[config.mk]
export PLATFORM = asap7
export DESIGN_NAME = axil_crossbar_wr
export DESIGN_NICKNAME = d
export VERILOG_FILES = /design/src/rtl/axil_crossbar_wr.sv
export SDC_FILE = /design/constraint.sdc
export NUM_CORES = 1
export LEC_CHECK = 0
export BUFFER_PORTS_ARGS = -buffer_cell BUFx2_ASAP7_75t_R
export CAP_MARGIN = 15
export CORE_UTILIZATION = 33
export CORNER = TC
export CTS_CLUSTER_DIAMETER = 8
export DETAILED_ROUTE_END_ITERATION = 16
export HOLD_SLACK_MARGIN = 15.0
export PLACE_DENSITY = 0.82
export RECOVER_POWER = 25
export SYNTH_ARGS = -nofsm -noshare
export SYNTH_HDL_FRONTEND = slang
export SYNTH_SLANG_ARGS = --single-unit
[constraint.sdc]
# times in ps, capacitances in fF
create_clock -name aclk -period 230 [get_ports aclk]
set_clock_uncertainty 10 [all_clocks]
set_input_delay 46 -clock aclk [delete_from_list [all_inputs] [get_ports aclk]]
set_output_delay 46 -clock aclk [all_outputs]
set_load 2 [all_outputs]
[src/rtl/axil_crossbar_wr.sv]
// AXI-Lite write-path crossbar: forwards AW/W from the granted master to one
// slave port and routes B back to that master. The grant is captured when a
// transaction starts and is held until the B handshake completes.
module axil_crossbar_wr #(
  parameter int NUMBER_MASTER  = 2,
  parameter int AXI_DATA_WIDTH = 32,
  parameter int AXI_ADDR_WIDTH = 32
) (
  input  logic                                           aclk,
  input  logic                                           aresetn,
  input  logic [NUMBER_MASTER-1:0]                       grant_wr,
  // master ports
  input  logic [NUMBER_MASTER-1:0][AXI_ADDR_WIDTH-1:0]   m_axil_awaddr,
  input  logic [NUMBER_MASTER-1:0]                       m_axil_awvalid,
  output logic [NUMBER_MASTER-1:0]                       m_axil_awready,
  input  logic [NUMBER_MASTER-1:0][AXI_DATA_WIDTH-1:0]   m_axil_wdata,
  input  logic [NUMBER_MASTER-1:0][AXI_DATA_WIDTH/8-1:0] m_axil_wstrb,
  input  logic [NUMBER_MASTER-1:0]                       m_axil_wvalid,
  output logic [NUMBER_MASTER-1:0]                       m_axil_wready,
  output logic [NUMBER_MASTER-1:0][1:0]                  m_axil_bresp,
  output logic [NUMBER_MASTER-1:0]                       m_axil_bvalid,
  input  logic [NUMBER_MASTER-1:0]                       m_axil_bready,
  // slave port
  output logic [AXI_ADDR_WIDTH-1:0]                      s_axil_awaddr,
  output logic                                           s_axil_awvalid,
  input  logic                                           s_axil_awready,
  output logic [AXI_DATA_WIDTH-1:0]                      s_axil_wdata,
  output logic [AXI_DATA_WIDTH/8-1:0]                    s_axil_wstrb,
  output logic                                           s_axil_wvalid,
  input  logic                                           s_axil_wready,
  input  logic [1:0]                                     s_axil_bresp,
  input  logic                                           s_axil_bvalid,
  output logic                                           s_axil_bready,
  // arbiter status
  output logic                                           wr_busy,
  output logic                                           wr_done
);

  localparam int IW = $clog2(NUMBER_MASTER);

  typedef enum logic [1:0] {
    IDLE      = 2'd0,
    ADDR_DATA = 2'd1,
    RESP      = 2'd2
  } state_t;

  state_t          r_state;
  state_t          w_state_nxt;
  logic [IW-1:0]   r_sel;
  logic [IW-1:0]   w_sel_nxt;
  logic            r_aw_done;
  logic            w_aw_done_nxt;
  logic            r_w_done;
  logic            w_w_done_nxt;

  logic [IW-1:0]   w_grant_idx;
  logic            w_grant_found;
  logic            w_aw_hs;
  logic            w_w_hs;

  // Lowest set grant bit selects the master when the grant is not one-hot.
  always_comb begin
    w_grant_idx   = '0;
    w_grant_found = 1'b0;
    for (int unsigned i = 0; i < NUMBER_MASTER; i++) begin
      if (grant_wr[i] && !w_grant_found) begin
        w_grant_idx   = IW'(i);
        w_grant_found = 1'b1;
      end
    end
  end

  // State, selected master and per-channel completion flags.
  always_ff @(posedge aclk or negedge aresetn) begin
    if (!aresetn) begin
      r_state   <= IDLE;
      r_sel     <= '0;
      r_aw_done <= 1'b0;
      r_w_done  <= 1'b0;
    end else begin
      r_state   <= w_state_nxt;
      r_sel     <= w_sel_nxt;
      r_aw_done <= w_aw_done_nxt;
      r_w_done  <= w_w_done_nxt;
    end
  end

  // Next-state logic and channel steering; everything defaults to zero so
  // unselected masters and idle cycles see quiet outputs.
  always_comb begin
    w_state_nxt    = r_state;
    w_sel_nxt      = r_sel;
    w_aw_done_nxt  = r_aw_done;
    w_w_done_nxt   = r_w_done;
    m_axil_awready = '0;
    m_axil_wready  = '0;
    m_axil_bresp   = '0;
    m_axil_bvalid  = '0;
    s_axil_awaddr  = '0;
    s_axil_awvalid = 1'b0;
    s_axil_wdata   = '0;
    s_axil_wstrb   = '0;
    s_axil_wvalid  = 1'b0;
    s_axil_bready  = 1'b0;
    wr_done        = 1'b0;
    w_aw_hs        = 1'b0;
    w_w_hs         = 1'b0;

    unique case (r_state)
      IDLE: begin
        if (w_grant_found) begin
          w_sel_nxt     = w_grant_idx;
          w_aw_done_nxt = 1'b0;
          w_w_done_nxt  = 1'b0;
          w_state_nxt   = ADDR_DATA;
        end
      end

      ADDR_DATA: begin
        s_axil_awaddr         = m_axil_awaddr[r_sel];
        s_axil_awvalid        = m_axil_awvalid[r_sel] & ~r_aw_done;
        m_axil_awready[r_sel] = s_axil_awready & ~r_aw_done;
        s_axil_wdata          = m_axil_wdata[r_sel];
        s_axil_wstrb          = m_axil_wstrb[r_sel];
        s_axil_wvalid         = m_axil_wvalid[r_sel] & ~r_w_done;
        m_axil_wready[r_sel]  = s_axil_wready & ~r_w_done;
        w_aw_hs               = s_axil_awvalid & s_axil_awready;
        w_w_hs                = s_axil_wvalid & s_axil_wready;
        if (w_aw_hs) w_aw_done_nxt = 1'b1;
        if (w_w_hs)  w_w_done_nxt  = 1'b1;
        // Either channel may finish first; move on once both have.
        if ((r_aw_done | w_aw_hs) & (r_w_done | w_w_hs)) begin
          w_state_nxt = RESP;
        end
      end

      RESP: begin
        m_axil_bvalid[r_sel] = s_axil_bvalid;
        m_axil_bresp[r_sel]  = s_axil_bresp;
        s_axil_bready        = m_axil_bready[r_sel];
        if (s_axil_bvalid & m_axil_bready[r_sel]) begin
          wr_done     = 1'b1;
          w_state_nxt = IDLE;
        end
      end

      default: w_state_nxt = IDLE;
    endcase
  end

  assign wr_busy = (r_state != IDLE);

endmodule

==> metrics.txt <==
Min Clock Period, post-route=297 ps; dpl cells=565; CP required=174 ps; total track usage=0.0987; Clk Latency, worst-skew pair=36 ps; Ant. Diodes=0; slowest stage delay, CP=59 ps; Filler cells=444; area share of and/or/nand/nor cells after synthesis=0.552; Critical Path AT=241 ps; Post-DP Area=44.7 um2; hold slack final=24.0 ps; WP buf/inv=3; H-tree depth=1; Mapped Area=26.1 um2; via count=3342; DR WL/cell=1.73 um; global-route wire length before repair=1560 um; Starting Density=0.341; Ys Warns=1; largest family of logic cells by synthesized area=simple AND/OR/NAND/NOR gates; most common cell after layout, fill and taps aside=BUFx2; max cap viols=0; pwr dens=30000 nW/um2; xor/xnor share of the synthesized area=0; Die Area=118 um2; Worst Tran Pin Value=49.4 ps; top layer in use=M5; M4 routed WL=140 um; clock transition at the registers of the reported paths=11 ps; mean area per synthesized cell=0.0944 um2; adder-cell share of the synthesized area=0; Routed Antenna Nets=0; status=finished, violations left; Num Clock Sinks=5; final instance area=47.6 um2; # DRC=0; Setup WS pre-CTS=-38.5 ps; HP Class=in2async; DRT iter0 DRCs=95; final non-filler cell total=578; CTS buffer count=3; Die W=10.9 um; floorplan row count=32; commonest cells after routing, fill and taps aside=BUFx2 (201), AND2x2 (136), AO21x1 (74); crit path capture type=primary output; compound-gate portion of the synthesized area=0.273; Die Span Y=10.9 um; Overflow after GRT=0; CP startpoint kind=flop; DP Wirelength=842 um; register bit total from synthesis=5; Clock Path Buffers=2; synth unique cells=23; CTS tree=done; share of layout cells above drive strength 1=0.796; Slew Limit Headroom=0.846; CP Class=reg2out; Syn Inst Count=276; fraction of the yosys area taken by sequential cells=0.0727; IO Port Bufs=233; Core Area=76.5 um2; Max VDD drop=9170 uV; Nets=666; largest net degree at the start of global routing=40; M2 wire length=307 um; Crit path top cell by count=BUFx6f; WL M3=414 um; RSZ-0062 raised after global routing=true; final setup margin=-66.9 ps; CP cell instances=BUFx6f -> BUFx12f -> AND2x4 -> AO21x1 -> AND2x2 -> BUFx6f; Ports=234; Fmax=3370 MHz; Pre-Repair DR Iteration Count=2; root buf cell=BUFx2; vias in the first global route=3399; Slew Viols, Final=0; failing checks=setup timing; Tcrit/Tclk final=1.29; endpoints failing setup=85; Design Power=1430 uW; Final Hold Viols=0; Lkg Pwr=0.0477 uW; Total Wirelength=1000 um; CP max stage cell=DFFASRHQNx1; CP Max Fanout=22; delay-heaviest family, CP=buffers and inverters; Via density=5.78; gpl congestion=0.544; Area Overhead vs Synth=82.9%
-- where the power goes --
group | switching [uW] | total, uW | internal, uW | leakage [uW]
logic | 561 | 1350 | 786 | 0.0466
registers | 12.5 | 54.2 | 41.7 | 0.000838
clock network | 10.1 | 27.5 | 17.4 | 0.000273
total | 584 | 1430 | 845 | 0.0477
-- worst paths after layout --
check | start | endpoint | slack, ps | cells after the start
setup / recovery | r_sel | s_axil_bready | -67 | 6
hold / removal | aresetn | r_aw_done | 24 | 3
setup reg to reg | r_sel | r_state[0] | -22 | 7
hold reg to reg | r_w_done | r_w_done | 75 | 2
max in group asynchronous | aresetn | r_w_done | 171 | 3
min in group aclk | s_axil_wready | r_w_done | 27 | 2
-- state kept, by name (all words and copies together), names as in the netlist --
| name | cells |
|---|---|
| r_state | 2 |
| r_w_done | 1 |
| r_aw_done | 1 |
| r_sel | 1 |
-- stage by stage --
step	setup TNS (ps)	utilization
after global routing	-5419	0.623
after CTS	-4819	0.614
final	-4805	0.623
after detailed placement	-2303	0.584
after global placement	-2082	0.584
after floorplan	-977	-
-- per-layer routing --
| layer | vias to the layer above | track usage |
|---|---|---|
| M5 | 0 | 0.0764 |
| M7 | - | 0 |
| M3 | 287 | 0.182 |
| M6 | 0 | 0 |
| M4 | 137 | 0.0562 |
| M2 | 1548 | 0.176 |
| M1 | 1370 | - |
-- Yosys cell counts --
library cell  count  area (um2)
BUFx3             6       0.525
AND2x2          139        12.2
NOR2x1            3       0.262
AND2x4            2       0.292
AO21x2            1       0.102
BUFx6f            4       0.583
INVx2             1      0.0583
AND3x2            2       0.204
BUFx12f           1       0.262
AND3x1            8       0.700
OA211x2           1       0.117
TIEHIx1           1      0.0437
NAND2x1           4       0.350
OAI22x1           1       0.146
AO21x1           74        6.47
AO32x1            1       0.117
INVx4             1      0.0875
AND4x2            1       0.117
AO22x2            1       0.146
DFFASRHQNx1       5        1.90
BUFx2            14        1.02
INVx1             2      0.0875
AND4x1            3       0.306
-- worst min-delay path, cell delays in order --
cell and delay, ps:
BUFx2 13, BUFx2 16, BUFx2 23
-- kinds of logic (layout without fill, tap and decap cells) --
family                 after synthesis  in the layout
AOI/OAI and AO/OA                   79             79
and+or+nand+nor                    162            162
other                                1              5
DFF                                  5              5
buffers and inverters               29            263
-- cell type report --
cell class	instances	area (um2)	share of cell area
Timing Repair Buffer	255	21.4	0.448
Multi-Input combinational cell	241	21.7	0.456
Inverter	4	0.292	0.00612
Tap cell	64	1.87	0.0392
Clock buffer	4	0.292	0.00612
Sequential cell	5	1.90	0.0398
Tie cell	5	0.219	0.00459
-- timing repair --
action,in CTS,in global routing
endpoints found under the setup margin,86,87
setup buffers,3,3
cloned,2,0
pin swaps,2,7
hold buffers,2,0
endpoints found under the hold margin,5,0
resized for setup,48,18
Power figures use the tool's default switching activity.
